File: src/rtl/nexi_wb_loader.sv
// nexi_wb_loader: serial boot loader. Parses an address / count / payload byte
// frame from the UART receive path and writes each big-endian 32-bit word to
// memory with single Wishbone write cycles. busy_o holds the CPU in reset
// while a frame is being loaded.
module nexi_wb_loader #(
    parameter int unsigned TIMEOUT = 1000000
) (
    input  logic        clk_i,
    input  logic        rst_i,
    input  logic [7:0]  rx_data_i,
    input  logic        rx_valid_i,
    output logic        rx_ready_o,
    output logic [31:0] wb_adr_o,
    output logic [31:0] wb_dat_o,
    output logic [3:0]  wb_sel_o,
    output logic        wb_cyc_o,
    output logic        wb_stb_o,
    output logic        wb_we_o,
    input  logic        wb_ack_i,
    input  logic        wb_err_i,
    output logic        busy_o,
    output logic        done_o,
    output logic        err_o,
    output logic [15:0] words_o
);

    localparam int unsigned TW = $clog2(TIMEOUT);

    typedef enum logic [1:0] {S_ADDR, S_LEN, S_DATA, S_WRITE} state_e;

    state_e        state_q, state_d;
    logic [1:0]    cnt_q, cnt_d;      // byte index within the current field
    logic [31:0]   base_q, base_d;
    logic [15:0]   len_q, len_d;
    logic [31:0]   data_q, data_d;
    logic [15:0]   words_q, words_d;
    logic          busy_q, busy_d;
    logic          done_q, done_d;
    logic          err_q, err_d;
    logic [TW-1:0] tmo_q, tmo_d;
    logic          cyc_q, cyc_d;
    logic [31:0]   adr_q, adr_d;
    logic [31:0]   dat_q, dat_d;
    logic [3:0]    sel_q, sel_d;

    logic          accept;
    logic [15:0]   len_next;
    logic [15:0]   words_inc;

    assign rx_ready_o = (state_q != S_WRITE);
    assign accept     = rx_valid_i && rx_ready_o;
    assign len_next   = {len_q[7:0], rx_data_i};
    assign words_inc  = words_q + 16'd1;

    // Next-state logic: frame parsing, bus cycle control and idle timeout.
    always_comb begin
        // NOTE: every variable assigned here gets a default first, so no path
        // can leave one unassigned and infer a latch.
        state_d = state_q;
        cnt_d   = cnt_q;
        base_d  = base_q;
        len_d   = len_q;
        data_d  = data_q;
        words_d = words_q;
        busy_d  = busy_q;
        done_d  = 1'b0;
        err_d   = 1'b0;
        tmo_d   = tmo_q;
        cyc_d   = cyc_q;
        adr_d   = adr_q;
        dat_d   = dat_q;
        sel_d   = sel_q;

        // The idle counter only runs while waiting for bytes inside a frame.
        if (busy_q && state_q != S_WRITE) begin
            tmo_d = tmo_q + TW'(1);
        end

        case (state_q)
            S_ADDR: begin
                if (accept) begin
                    base_d = {base_q[23:0], rx_data_i};
                    cnt_d  = cnt_q + 2'd1;
                    if (cnt_q == 2'd0) begin
                        busy_d  = 1'b1;
                        words_d = '0;
                    end
                    if (cnt_q == 2'd3) begin
                        state_d = S_LEN;
                    end
                end
            end
            S_LEN: begin
                if (accept) begin
                    len_d = len_next;
                    if (cnt_q == 2'd1) begin
                        cnt_d = 2'd0;
                        if (len_next == 16'd0) begin
                            done_d  = 1'b1;
                            busy_d  = 1'b0;
                            state_d = S_ADDR;
                        end else begin
                            state_d = S_DATA;
                        end
                    end else begin
                        cnt_d = cnt_q + 2'd1;
                    end
                end
            end
            S_DATA: begin
                if (accept) begin
                    data_d = {data_q[23:0], rx_data_i};
                    cnt_d  = cnt_q + 2'd1;
                    if (cnt_q == 2'd3) begin
                        state_d = S_WRITE;
                        cyc_d   = 1'b1;
                        sel_d   = 4'hF;
                        adr_d   = {base_q[31:2], 2'b00} + {14'd0, words_q, 2'b00};
                        dat_d   = {data_q[23:0], rx_data_i};
                    end
                end
            end
            S_WRITE: begin
                // Error termination wins over a simultaneous ack.
                if (wb_err_i) begin
                    cyc_d   = 1'b0;
                    sel_d   = 4'h0;
                    err_d   = 1'b1;
                    busy_d  = 1'b0;
                    state_d = S_ADDR;
                end else if (wb_ack_i) begin
                    cyc_d   = 1'b0;
                    sel_d   = 4'h0;
                    words_d = words_inc;
                    if (words_inc == len_q) begin
                        done_d  = 1'b1;
                        busy_d  = 1'b0;
                        state_d = S_ADDR;
                    end else begin
                        state_d = S_DATA;
                    end
                end
            end
            default: state_d = S_ADDR;
        endcase

        if (accept) begin
            tmo_d = '0;
        end else if (busy_q && state_q != S_WRITE && tmo_q == TW'(TIMEOUT - 1)) begin
            // Stalled sender: abandon the frame and drop any partial fields.
            err_d   = 1'b1;
            busy_d  = 1'b0;
            state_d = S_ADDR;
            cnt_d   = 2'd0;
            tmo_d   = '0;
            base_d  = '0;
            len_d   = '0;
            data_d  = '0;
        end
    end

    // State register with synchronous active-high reset.
    always_ff @(posedge clk_i) begin
        // NOTE: sequential state uses non-blocking assignments so every
        // register samples the pre-edge value of every other register.
        if (rst_i) begin
            state_q <= S_ADDR;
            cnt_q   <= '0;
            base_q  <= '0;
            len_q   <= '0;
            data_q  <= '0;
            words_q <= '0;
            busy_q  <= 1'b0;
            done_q  <= 1'b0;
            err_q   <= 1'b0;
            tmo_q   <= '0;
            cyc_q   <= 1'b0;
            adr_q   <= '0;
            dat_q   <= '0;
            sel_q   <= '0;
        end else begin
            state_q <= state_d;
            cnt_q   <= cnt_d;
            base_q  <= base_d;
            len_q   <= len_d;
            data_q  <= data_d;
            words_q <= words_d;
            busy_q  <= busy_d;
            done_q  <= done_d;
            err_q   <= err_d;
            tmo_q   <= tmo_d;
            cyc_q   <= cyc_d;
            adr_q   <= adr_d;
            dat_q   <= dat_d;
            sel_q   <= sel_d;
        end
    end

    assign wb_cyc_o = cyc_q;
    assign wb_stb_o = cyc_q;
    assign wb_we_o  = cyc_q;
    assign wb_adr_o = adr_q;
    assign wb_dat_o = dat_q;
    assign wb_sel_o = sel_q;
    assign busy_o   = busy_q;
    assign done_o   = done_q;
    assign err_o    = err_q;
    assign words_o  = words_q;

endmodule

File: config.mk
export PLATFORM = asap7
export DESIGN_NAME = nexi_wb_loader
export DESIGN_NICKNAME = d
export VERILOG_FILES = /design/src/rtl/nexi_wb_loader.sv
export SDC_FILE = /design/constraint.sdc
export NUM_CORES = 1
export LEC_CHECK = 0
export ABC_CLOCK_PERIOD_IN_PS = 835
export BUFFER_PORTS_ARGS = -buffer_cell BUFx2_ASAP7_75t_R
export CAP_MARGIN = 25
export CORE_ASPECT_RATIO = 1.2
export CORE_UTILIZATION = 33
export CORNER = TC
export DETAILED_ROUTE_END_ITERATION = 8
export GPL_ROUTABILITY_DRIVEN = 0
export PLACE_DENSITY_LB_ADDON = 0.3
export SETUP_SLACK_MARGIN = 30.0
export SYNTH_ARGS = -nofsm -noshare
export SYNTH_HDL_FRONTEND = slang
export SYNTH_SLANG_ARGS = --single-unit
File: constraint.sdc
# times in ps, capacitances in fF
create_clock -name clk_i -period 835 [get_ports clk_i]
set_clock_uncertainty 10 [all_clocks]
set_input_delay 250.5 -clock clk_i [delete_from_list [all_inputs] [get_ports clk_i]]
set_output_delay 250.5 -clock clk_i [all_outputs]
set_load 2 [all_outputs]
# Word level (Yosys, flattened, before mapping)
# Cells that the tools add are included.
[op_classes]
addsub = 4
multipliers = 0
div_mod_pow = 0
magnitude_cmp = 0
n_eq_ne = 15
n_shift = 0
n_mux = 68
bitwise_logic = 0
n_reduce_logical = 13
[ops]
columns = ["cell", "n"]
rows = [
  ["$mux 32", 8],
  ["$mux 16", 8],
  ["$mux 2", 17],
  ["$add 32x18->32", 1],
  ["$pmux 16 s2", 1],
  ["$mux 1", 24],
  ["$add 20x1->20 const B", 1],
  ["$eq 20x20->1 const B", 1],
  ["$add 16x1->16 const B", 1],
  ["$eq 16x16->1", 1],
  ["$logic_not 16->1", 1],
  ["$mux 4", 4],
  ["$ne 2x2->1 const B", 7],
  ["$pmux 2 s4", 1],
  ["$pmux 4 s2", 1],
  ["$eq 2x2->1 const B", 3],
  ["$reduce_and 5->1", 1],
  ["$eq 2x1->1 const B", 2],
  ["$logic_not 2->1", 2],
  ["$pmux 1 s2", 2],
  ["$pmux 2 s2", 1],
  ["$reduce_and 4->1", 1],
  ["$reduce_bool 2->1", 2],
  ["$logic_and 1x1->1", 3],
  ["other kinds (6)", 6],
]
[totals]
regBits = 192
latchBits = 0
ramBits = 0
mem_bits_ro = 0
in_bits = 13
output_inout_bits = 91
wordCells = 114
n_memories = 0

# Longest topological paths before layout
# Gate-level depths: netlist (run 1).
[logic_depth]
ltp_word = 8
mapped_depth = 13
mapped_depth_nobuf = 12

# Worst setup path after synthesis (run 1)
# OpenSTA, ideal clock, no wires.
[synth_timing]
path_kind = "input-to-reg"
startpoint = "input port rx_valid_i"
endpoint = "register busy_q (netlist: busy_o)"
setup_time_ps = 5.7
arrival_ps = 489.9
required_ps = 819.3
path_slack_ps = 329.4
stages = 9
n_path_buf = 1
path_cell_list = "BUFx2 > OA21x2 > AND4x1 > AND5x1 > AND3x1 > NOR2x1 > AO21x1 > AO22x1 > OA21x2"
[synth_via]
elab_chain_cells = 5
word_cells_on_any_way = 6
classes_between = "mux (5); reduce/logical (1)"
[synth_lines]
columns = ["item", "line", "source"]
rows = [
  ["start, declared", "11", "input logic rx_valid_i,"],
  ["$logic_and 1x1->1 (*)", "51", "assign accept = rx_valid_i && rx_ready_o;"],
  ["$mux 1, on equally long branches", "94, 81", ""],
  ["$pmux 1 s3", "79", "case (state_q)"],
  ["$mux 1", "149", "end else if (busy_q && state_q != S_WRITE && tmo_q == TW'(TIMEOUT - 1)) begin"],
  ["$mux 1 (*)", "147", "if (accept) begin"],
  ["end signal, assigned", "188", "busy_q <= busy_d;"],
  ["end, declared", "37", "logic busy_q, busy_d;"],
]
# Every way passes the cells marked *; elsewhere a longest branch is shown, timed or not.
# A chain may end at the register's enable or synchronous reset.

# Final worst setup path (run 1)
[layout_timing]
startpoint = "input port rx_valid_i"
endpoint = "register dat_q[15] (netlist: wb_dat_o[15])"
[layout_via]
elab_chain_cells = 2
[layout_lines]
columns = ["item", "line", "source"]
rows = [
  ["$logic_and 1x1->1", "51", ""],
  ["$reduce_and 3->1 (no source line)", "-", ""],
  ["end signal, assigned", "194", "dat_q <= dat_d;"],
  ["end, declared", "43", "logic [31:0] dat_q, dat_d;"],
]
# No other way between the ends.

==> flow_metrics.env, run 1 <==
export IMPL_wire_per_inst_um=2.21
export IMPL_leakage_nw=145
export IMPL_ff_latch_area_um2=51.9
export IMPL_crit_chain="BUFx2 > INVx1 > OR4x1 > NOR2x1 > BUFx6f > NAND2x1 > OA211x2"
export IMPL_ys_warnings_count=1
export IMPL_slew_headroom_pct=24.4
export IMPL_cp_num_buf_inv=3
export IMPL_required_ps=892
export IMPL_status="finished clean"
export IMPL_multi_input_area_um2=68.6
export IMPL_postRouteAntennaNets=0
export IMPL_cp_slowest_stage_delay_ps=115
export IMPL_place_hpwl_mm=1.97
export IMPL_start_util_pct=33.3
export IMPL_ios=104
export IMPL_grt_pass1_wl_mm=4.29
export IMPL_synth_area_top_cells="DFFHQNx1, OA211x2, NAND2x1"
export IMPL_antennaDiodeCount=0
export IMPL_slew_viol_final=0
export IMPL_cts_tree="built"
export IMPL_fmax_ghz=1.70
export IMPL_ys_seq_area_share_pct=38.9
export IMPL_fin_tns_setup_ps=0
export IMPL_drc_errors=0
export IMPL_synth_most_common_cell="DFFHQNx1"
export IMPL_clk_path_buf_depth=2
export IMPL_post_route_period_util_pct=70.3
export IMPL_synth_top_area_cell="DFFHQNx1"
export IMPL_crit_path_max_fanout=44
export IMPL_syn_area_um2=133
export IMPL_drtPass1Iterations=4
export IMPL_avgSynthCellArea_um2=0.127
export IMPL_crit_path_top_delay_cell="NOR2x1"
export IMPL_grt_pass1_vias=8092
export IMPL_vias_per_cell=7.11
export IMPL_cp_start_kind="input pin"
export IMPL_clock_sinks=178
export IMPL_netlist_instances=1050
export IMPL_drt_initial_drc_count=227
export IMPL_min_path_type="reg2reg"
export IMPL_yosys_register_bits=178
export IMPL_finish_utilization_pct=37.0
export IMPL_netlist_area_leader_share_pct=38.9
export IMPL_cp_top_family="simple AND/OR/NAND/NOR gates"
export IMPL_nFillCells=1963
export IMPL_cts_resized=0
export IMPL_ir_drop_v=0.00190
export IMPL_dieHeight_um=24.0
export IMPL_fin_ws_ps=248
export IMPL_clk_latency_ps=82
export IMPL_path_clk_slew_ps=14
export IMPL_grt_max_degree=76
export IMPL_grt_overflow=0
export IMPL_powerDensity_nw_per_um2=4020
export IMPL_routed_wl_mm=2.79
export IMPL_core_area_um2=400
export IMPL_fin_crit_ps=587
export IMPL_yosys_cell_types_count=38
export IMPL_timing_final_hold_violations=0
export IMPL_tightest_slew_ps=242
export IMPL_cts_max_level=4
export IMPL_gr_usage_all_layers_pct=6.88
export IMPL_cts_made_buffers=17
export IMPL_postCtsSetupRepairBufs=0
export IMPL_whs_ps=55.3
export IMPL_setup_violations=0
export IMPL_dieArea_um2=489
export IMPL_synth_flop_cell="DFFHQNx1"
export IMPL_p_total_uw=595
export IMPL_end_kind="register"
export IMPL_nets=1103
export IMPL_synth_common_cells="DFFHQNx1, INVx1, NAND2x1"
export IMPL_drv_cap=0
export IMPL_cts_root_buf="BUFx8"
export IMPL_dr_total_vias=8969
export IMPL_grt_setup_unrepaired="false"
export IMPL_port_buffers=101
export IMPL_hold_buffers=0
export IMPL_crit_type="in2reg"
export IMPL_rows=81
export IMPL_die_w_um=20.4
export IMPL_syn_to_final_growth_pct=10.9
export IMPL_synthArstFlopShare_pct=0
export IMPL_drive_gt1_share_pct=36.0
export IMPL_place_ws_ps=187
export IMPL_critPathArrivalTime_ps=645
[area by class of cell]
class | instances | share of cell area, %
clock inverters | 9 | 1.21
inverters | 141 | 4.18
well taps | 162 | 3.19
multi-input cells | 642 | 46.4
flip-flops and latches | 178 | 35.1
repair buffers | 106 | 5.31
clock buffers | 22 | 4.60
tie cells | 2 | 0.0591
[power by group]
| group | switching [mW] | leakage [nW] | internal, mW | total (mW) |
|---|---|---|---|---|
| sequential | 0.00640 | 39.2 | 0.259 | 0.266 |
| clock | 0.115 | 12.0 | 0.181 | 0.296 |
| combinational | 0.0178 | 94.1 | 0.0152 | 0.0331 |
| total | 0.139 | 145 | 0.456 | 0.595 |
[stage by stage]
step / cells / area, um2
final: 1262 / 148
after global routing: 1262 / 148
after CTS: 1262 / 148
after detailed placement: 1231 / 139
after global placement: 1231 / 139
after floorplan: 1051 / 133
[per-layer routing]
layer,track usage [%],up-vias,routed length (um)
M1,-,3579,-
M2,14.8,4951,1100
M3,14.3,350,1420
M4,2.00,89,166
M5,2.42,0,93
M6,0,0,0
M7,0,-,0
[cells in the final DEF (no fill, tap or decap), drive strengths merged, types with 19 or more instances in the layout]
cell type,netlist,final
DFFHQN,178,178
INV,141,146
NAND2,137,137
OA211,128,128
BUF,88,128
OR3,72,72
XNOR2,43,43
AND3,35,35
OR2,25,25
AO21,24,24
NOR2,21,21
OA21,19,19
OR4,19,19
[path summary, 6_finish.rpt]
kind                            slack [ps]                        end                  start  depth (start not counted)
worst max register to register         295      base_q[26]$_SDFF_PP0_  state_q[1]$_SDFF_PP0_                          8
worst min-delay path                    55      tmo_q[4]$_SDFFE_PP0P_  tmo_q[4]$_SDFFE_PP0P_                          2
worst max-delay path                   248  wb_dat_o[15]$_SDFFE_PP0P_             rx_valid_i                          7
worst min register to register          55      tmo_q[4]$_SDFFE_PP0P_  tmo_q[4]$_SDFFE_PP0P_                          2
[state kept, by name, indices dropped and copies added, names as in the netlist, 16 cells and up]
signal	count
base_q	32
data_q	24
len_q	16
tmo_q	20
wb_adr_o	30
wb_dat_o	32
words_o	16
[kinds of logic (layout without fill, tap and decap cells)]
kind of cell / Yosys count / after routing / synth area share, %
compound gates: 221 / 221 / 19.2
xor+xnor: 59 / 59 / 7.15
fa+ha+maj: 13 / 13 / 1.39
buf+inv: 229 / 278 / 9.63
flops: 178 / 178 / 38.9
other cells: 1 / 2 / 0.0328
simple gates: 349 / 349 / 23.7
[worst reg2reg max path, stage delays in order (launching register included)]
cell and delay (ps):
DFFHQNx1 50, BUFx3 51, NOR2x1 52, OR5x1 68, OR2x2 39, OR3x1 37
OR2x2 31, AND2x2 90, OA211x2 101
(Power assumes the default switching activity.)
==> run 2: changes to the inputs <==
--- a/config.mk
+++ b/config.mk
@@ -5,7 +5,8 @@
 export SDC_FILE = /design/constraint.sdc
 export NUM_CORES = 1
 export LEC_CHECK = 0
-export ABC_CLOCK_PERIOD_IN_PS = 835
+export ABC_AREA = 1
+export ABC_CLOCK_PERIOD_IN_PS = 587
 export BUFFER_PORTS_ARGS = -buffer_cell BUFx2_ASAP7_75t_R
 export CAP_MARGIN = 25
 export CORE_ASPECT_RATIO = 1.2
==> constraint.sdc (replaced) <==
# times in ps, capacitances in fF
create_clock -name clk_i -period 587 [get_ports clk_i]
set_clock_uncertainty 10 [all_clocks]
set_input_delay 176.1 -clock clk_i [delete_from_list [all_inputs] [get_ports clk_i]]
set_output_delay 176.1 -clock clk_i [all_outputs]
set_load 2 [all_outputs]
==> run 2 against run 1 <==
Die area increased by 6.6%. Core utilization up 0.23 points. Synthesized cell count is 12% higher. Final cell count is 12% higher. Global-route usage up 0.095 points. Sequential power rose by 39%. Via count up 6.2%. Worst setup slack worse by 130 ps. Count of clock-buffer cells in the layout up 1. Critical path depth is 1 higher. Total power increased by 44%. Critical path type is now reg2reg. Largest cell class unchanged. Largest power group unchanged. Highest routed layer unchanged.
==> flow_metrics.env, run 2 <==
export IMPL_status="finished clean"
export IMPL_hold_buffers=0
export IMPL_drt_initial_drc_count=203
export IMPL_required_ps=641
export IMPL_leakage_nw=159
export IMPL_wire_per_inst_um=2.08
export IMPL_crit_type="reg2reg"
export IMPL_grt_pass1_vias=8806
export IMPL_antennaDiodeCount=0
export IMPL_cts_root_buf="BUFx8"
export IMPL_cp_start_kind="register"
export IMPL_ys_warnings_count=1
export IMPL_yosys_register_bits=178
export IMPL_crit_path_max_fanout=62
export IMPL_dieArea_um2=521
export IMPL_cts_resized=0
export IMPL_drtPass1Iterations=4
export IMPL_drive_gt1_share_pct=29.2
export IMPL_fin_crit_ps=466
export IMPL_synth_area_top_cells="DFFHQNx1, OA21x2, NOR2x1"
export IMPL_nets=1251
export IMPL_slew_headroom_pct=34.7
export IMPL_place_ws_ps=90.0
export IMPL_port_buffers=101
export IMPL_core_area_um2=430
export IMPL_clk_path_buf_depth=2
export IMPL_vias_per_cell=6.72
export IMPL_path_clk_slew_ps=14
export IMPL_finish_utilization_pct=37.2
export IMPL_syn_area_um2=143
export IMPL_synth_compound_area_share_pct=20.4
export IMPL_cts_tree="built"
export IMPL_timing_final_hold_violations=0
export IMPL_final_cell_mix="INVx1, DFFHQNx1, NOR2x1"
export IMPL_intPower_uw=654
export IMPL_setup_violations=0
export IMPL_grt_pass1_wl_mm=4.60
export IMPL_finish_instance_area_um2=160
export IMPL_netlist_area_leader_share_pct=36.3
export IMPL_cts_made_buffers=17
export IMPL_place_hpwl_mm=2.13
export IMPL_slew_viol_final=0
export IMPL_postCtsSetupRepairBufs=0
export IMPL_clock_power_share_pct=51.8
export IMPL_p_total_uw=855
export IMPL_die_w_um=21.0
export IMPL_p_comb_share_pct=4.9
export IMPL_synth_most_common_cell="INVx1"
export IMPL_synth_comb_area_leader="simple AND/OR/NAND/NOR gates"
export IMPL_place_inst=1385
export IMPL_critPathArrivalTime_ps=521
export IMPL_drc_errors=0
export IMPL_cts_max_level=4
export IMPL_ios=104
export IMPL_start_util_pct=33.3
export IMPL_yosys_cell_types_count=41
export IMPL_grt_overflow=0
export IMPL_dieHeight_um=24.8
export IMPL_dr_total_vias=9529
export IMPL_power_switching_uw=201
export IMPL_synthArstFlopShare_pct=0
export IMPL_synth_flop_cell="DFFHQNx1"
export IMPL_synth_common_cells="INVx1, DFFHQNx1, NOR2x1"
export IMPL_ir_drop_v=0.00272
export IMPL_yosys_area_share_simple_pct=27.0
export IMPL_synth_fa_ha_area_share_pct=0.285
export IMPL_whs_ps=43.0
export IMPL_min_path_type="reg2reg"
export IMPL_clock_sinks=178
export IMPL_post_route_period_util_pct=79.4
export IMPL_p_seq_share_pct=43.3
export IMPL_ys_seq_area_share_pct=36.3
export IMPL_synth_xor_xnor_area_share_pct=6.21
export IMPL_grt_setup_unrepaired="false"
export IMPL_fin_tns_setup_ps=0
export IMPL_routed_wl_mm=2.95
export IMPL_fin_ws_ps=121
export IMPL_gr_usage_all_layers_pct=6.97
export IMPL_rows=84
export IMPL_placed_area_um2=151
export IMPL_grt_max_degree=88
export IMPL_synth_top_area_cell="DFFHQNx1"
export IMPL_end_kind="register"
export IMPL_syn_to_final_growth_pct=11.8
export IMPL_switching_share_pct=23.5
export IMPL_postRouteAntennaNets=0
export IMPL_tightest_slew_ps=209
export IMPL_layout_commonest_cell="INVx1"
export IMPL_fin_cells=1417
export IMPL_avgSynthCellArea_um2=0.122
export IMPL_drv_cap=0
export IMPL_netlist_instances=1175
export IMPL_powerDensity_nw_per_um2=5350
export IMPL_fmax_ghz=2.15
export IMPL_clk_latency_ps=84
==> run 2: power by group through the flow <==
stage	combinational, mW	sequential (mW)	clock, mW
finish	0.0419	0.370	0.443
CTS	0.0422	0.371	0.448
global route	0.0442	0.370	0.459
detailed placement	0.0420	0.382	0
global placement	0.0418	0.382	0
floorplan	0.0366	0.381	0
==> run 2: worst paths after layout <==
kind | slack, ps | cells past startpoint | to | start
max | 121 | 8 | wb_adr_o[5]$_SDFFE_PP0P_ | state_q[1]$_SDFF_PP0_
min | 43 | 1 | wb_dat_o[30]$_SDFFE_PP0P_ | wb_dat_o[30]$_SDFFE_PP0P_
max reg2reg | 121 | 8 | wb_adr_o[5]$_SDFFE_PP0P_ | state_q[1]$_SDFF_PP0_
min reg2reg | 43 | 1 | wb_dat_o[30]$_SDFFE_PP0P_ | wb_dat_o[30]$_SDFFE_PP0P_
==> run 2: cells by family (layout without fill, tap and decap cells) <==
logic type	Yosys count	after routing
and+or+nand+nor	394	394
AOI/OAI and AO/OA	285	285
buffers and inverters	260	333
xor gates and xnor gates	55	55
adders and majority gates	2	2
DFF	178	178
other	1	2
==> run 2: worst max-delay path, stage by stage, from the launching register on <==
cell	delay, ps
DFFHQNx1	100
NOR2x1	53
NOR2x1	37
AND3x1	32
INVx1	19
NOR2x2	15
BUFx3	72
OA21x2	51
OA21x2	22
==> run 2: routing by layer <==
| layer | up-vias | track usage, % | wire [um] |
|---|---|---|---|
| M1 | 3893 | - | - |
| M2 | 5212 | 15.8 | 1240 |
| M3 | 337 | 14.0 | 1470 |
| M4 | 87 | 2.29 | 172 |
| M5 | 0 | 1.87 | 75 |
| M6 | 0 | 0 | 0 |
| M7 | - | 0 | 0 |
==> run 2: area by class of cell <==
class | count | area, um2
clock buffers | 23 | 7.14
clock inverters | 9 | 1.71
fillers | 2066 | 270
inverters | 188 | 8.41
multi-input cells | 736 | 77.1
flip-flops and latches | 178 | 51.9
well taps | 168 | 4.90
tie cells | 2 | 0.0875
repair buffers | 113 | 8.59
==> run 3: changes to the inputs <==
--- a/config.mk
+++ b/config.mk
@@ -6,7 +6,7 @@
 export NUM_CORES = 1
 export LEC_CHECK = 0
 export ABC_AREA = 1
-export ABC_CLOCK_PERIOD_IN_PS = 587
+export ABC_CLOCK_PERIOD_IN_PS = 455
 export BUFFER_PORTS_ARGS = -buffer_cell BUFx2_ASAP7_75t_R
 export CAP_MARGIN = 25
 export CORE_ASPECT_RATIO = 1.2
==> constraint.sdc (replaced) <==
# times in ps, capacitances in fF
create_clock -name clk_i -period 455 [get_ports clk_i]
set_clock_uncertainty 10 [all_clocks]
set_input_delay 136.5 -clock clk_i [delete_from_list [all_inputs] [get_ports clk_i]]
set_output_delay 136.5 -clock clk_i [all_outputs]
set_load 2 [all_outputs]
==> run 3 against run 2 <==
Design area hardly changed. Sequential power up 29%. Register-to-register slack lost 68 ps. Sequential share of layout area about the same. First-iteration DRC count fell by 18%. Critical path depth rose by 3. Sequential cell count unchanged. Worst hold slack gained 0.12 ps.
==> flow_metrics.env, run 3 (synthesis results as in run 2) <==
export IMPL_postCtsSetupRepairBufs=0
export IMPL_m3WireLength_mm=1.48
export IMPL_post_route_period_util_pct=88.3
export IMPL_status="finished clean"
export IMPL_wl_m4_um=164
export IMPL_min_path_type="reg2reg"
export IMPL_multi_input_area_um2=77.1
export IMPL_die_w_um=21.0
export IMPL_wl_m2_mm=1.23
export IMPL_tightest_slew_ps=140
export IMPL_routed_wl_mm=2.95
export IMPL_setup_violations=0
export IMPL_grt_overflow=0
export IMPL_dieHeight_um=24.8
export IMPL_fin_tns_setup_ps=0
export IMPL_antennaDiodeCount=0
export IMPL_nFillCells=2094
export IMPL_crit_type="reg2reg"
export IMPL_fin_crit_ps=402
export IMPL_cts_made_buffers=17
export IMPL_end_kind="register"
export IMPL_postRouteAntennaNets=0
export IMPL_syn_to_final_growth_pct=11.8
export IMPL_wire_per_inst_um=2.08
export IMPL_dr_total_vias=9539
export IMPL_grt_pass1_wl_mm=4.60
export IMPL_intPower_uw=834
export IMPL_slew_viol_final=0
export IMPL_gr_usage_all_layers_pct=7.00
export IMPL_crit_path_max_fanout=9
export IMPL_ff_latch_area_um2=51.9
export IMPL_port_buffers=101
export IMPL_start_util_pct=33.3
export IMPL_drv_cap=0
export IMPL_nets=1253
export IMPL_drtPass1Iterations=4
export IMPL_cts_tree="built"
export IMPL_grt_pass1_vias=8842
export IMPL_p_seq_share_pct=44.1
export IMPL_grt_max_degree=75
export IMPL_cts_max_level=4
export IMPL_cts_root_buf="BUFx8"
export IMPL_finish_instance_area_um2=160
export IMPL_switching_share_pct=23.2
export IMPL_vias_per_cell=6.72
export IMPL_required_ps=515
export IMPL_clk_path_buf_depth=2
export IMPL_drt_initial_drc_count=167
export IMPL_clock_power_share_pct=50.9
export IMPL_ir_drop_v=0.00335
export IMPL_path_clk_slew_ps=16
export IMPL_timing_final_hold_violations=0
export IMPL_rows=84
export IMPL_hold_buffers=0
export IMPL_leakage_nw=159
export IMPL_p_comb_share_pct=5.0
export IMPL_critPathArrivalTime_ps=462
export IMPL_dieArea_um2=521
export IMPL_fmax_ghz=2.49
export IMPL_ios=104
export IMPL_powerDensity_nw_per_um2=6790
export IMPL_placed_area_um2=151
export IMPL_grt_setup_unrepaired="false"
export IMPL_final_cell_mix="INVx1, DFFHQNx1, NOR2x1"
export IMPL_clk_latency_ps=80
export IMPL_layout_commonest_cell="INVx1"
export IMPL_power_switching_uw=252
export IMPL_drc_errors=0
export IMPL_slew_headroom_pct=56.2
export IMPL_cts_resized=0
export IMPL_cp_start_kind="register"
export IMPL_clock_sinks=178
export IMPL_drive_gt1_share_pct=29.3
export IMPL_core_area_um2=430
export IMPL_place_hpwl_mm=2.15
run 3: cell types whose count changed in the layout (fill, tap and decap cells not counted):
cell / change
BUFx3: -2
INVx6: -2
BUFx6f: +4
BUFx10: -1
INVx8: -2
BUFx2: +1
INVx3: +2
INVx5: +2
run 3: layout make-up:
| class | instances | area share [%] |
|---|---|---|
| well taps | 168 | 3.06 |
| clock inverters | 9 | 0.957 |
| flip-flops and latches | 178 | 32.5 |
| inverters | 188 | 5.26 |
| clock buffers | 23 | 4.38 |
| repair buffers | 115 | 5.62 |
| tie cells | 2 | 0.0547 |
| multi-input cells | 736 | 48.2 |
run 3: layer usage:
metal / track usage (%) / up-vias / part of all wire, %
M7: 0 / - / 0
M6: 0 / 0 / 0
M5: 2.05 / 0 / 2.5
M4: 1.91 / 81 / 5.6
M3: 14.3 / 320 / 50
M2: 15.8 / 5241 / 42
M1: - / 3897 / -
run 3: final timing paths:
check                              to  slack [ps]  cells after the start                startpoint
max            tmo_q[18]$_SDFFE_PP0P_          53                     11     state_q[1]$_SDFF_PP0_
min          wb_adr_o[3]$_SDFFE_PP0P_          43                      1  wb_adr_o[3]$_SDFFE_PP0P_
max reg2reg    tmo_q[18]$_SDFFE_PP0P_          53                     11     state_q[1]$_SDFF_PP0_
min reg2reg  wb_adr_o[3]$_SDFFE_PP0P_          43                      1  wb_adr_o[3]$_SDFFE_PP0P_
run 3: critical path, cell delays in order, from the launching register on:
cell,delay [ps]
DFFHQNx1,82
BUFx3,39
OAI21x1,54
NOR3x2,40
NAND3x2,28
NOR3x2,23
NAND3x2,26
NOR3x2,23
NAND3x2,23
NOR2x1,15
AOI21x1,16
NOR2x1,11
run 3: stage by stage:
stage / power [mW] / worst slack, ps / utilization [%] / hold WS, ps / cells
global placement: 0.547 / 42.6 / 35.2 / 43.3 / 1387
CTS: 1.09 / 49.9 / 37.2 / 43.4 / 1419
finish: 1.09 / 53.4 / 37.2 / 43.1 / 1419
detailed placement: 0.547 / 37.7 / 35.2 / 43.4 / 1387
global route: 1.11 / 35.0 / 37.2 / 45.1 / 1419
floorplan: 0.538 / 77.2 / - / 41.4 / 1176
run 3: power groups by stage:
stage | sequential, mW | combinational [mW] | clock (mW)
after floorplan | 0.491 | 0.0471 | 0
after global routing | 0.478 | 0.0575 | 0.577
after global placement | 0.492 | 0.0545 | 0
final | 0.478 | 0.0544 | 0.553
after CTS | 0.479 | 0.0548 | 0.561
after detailed placement | 0.492 | 0.0547 | 0
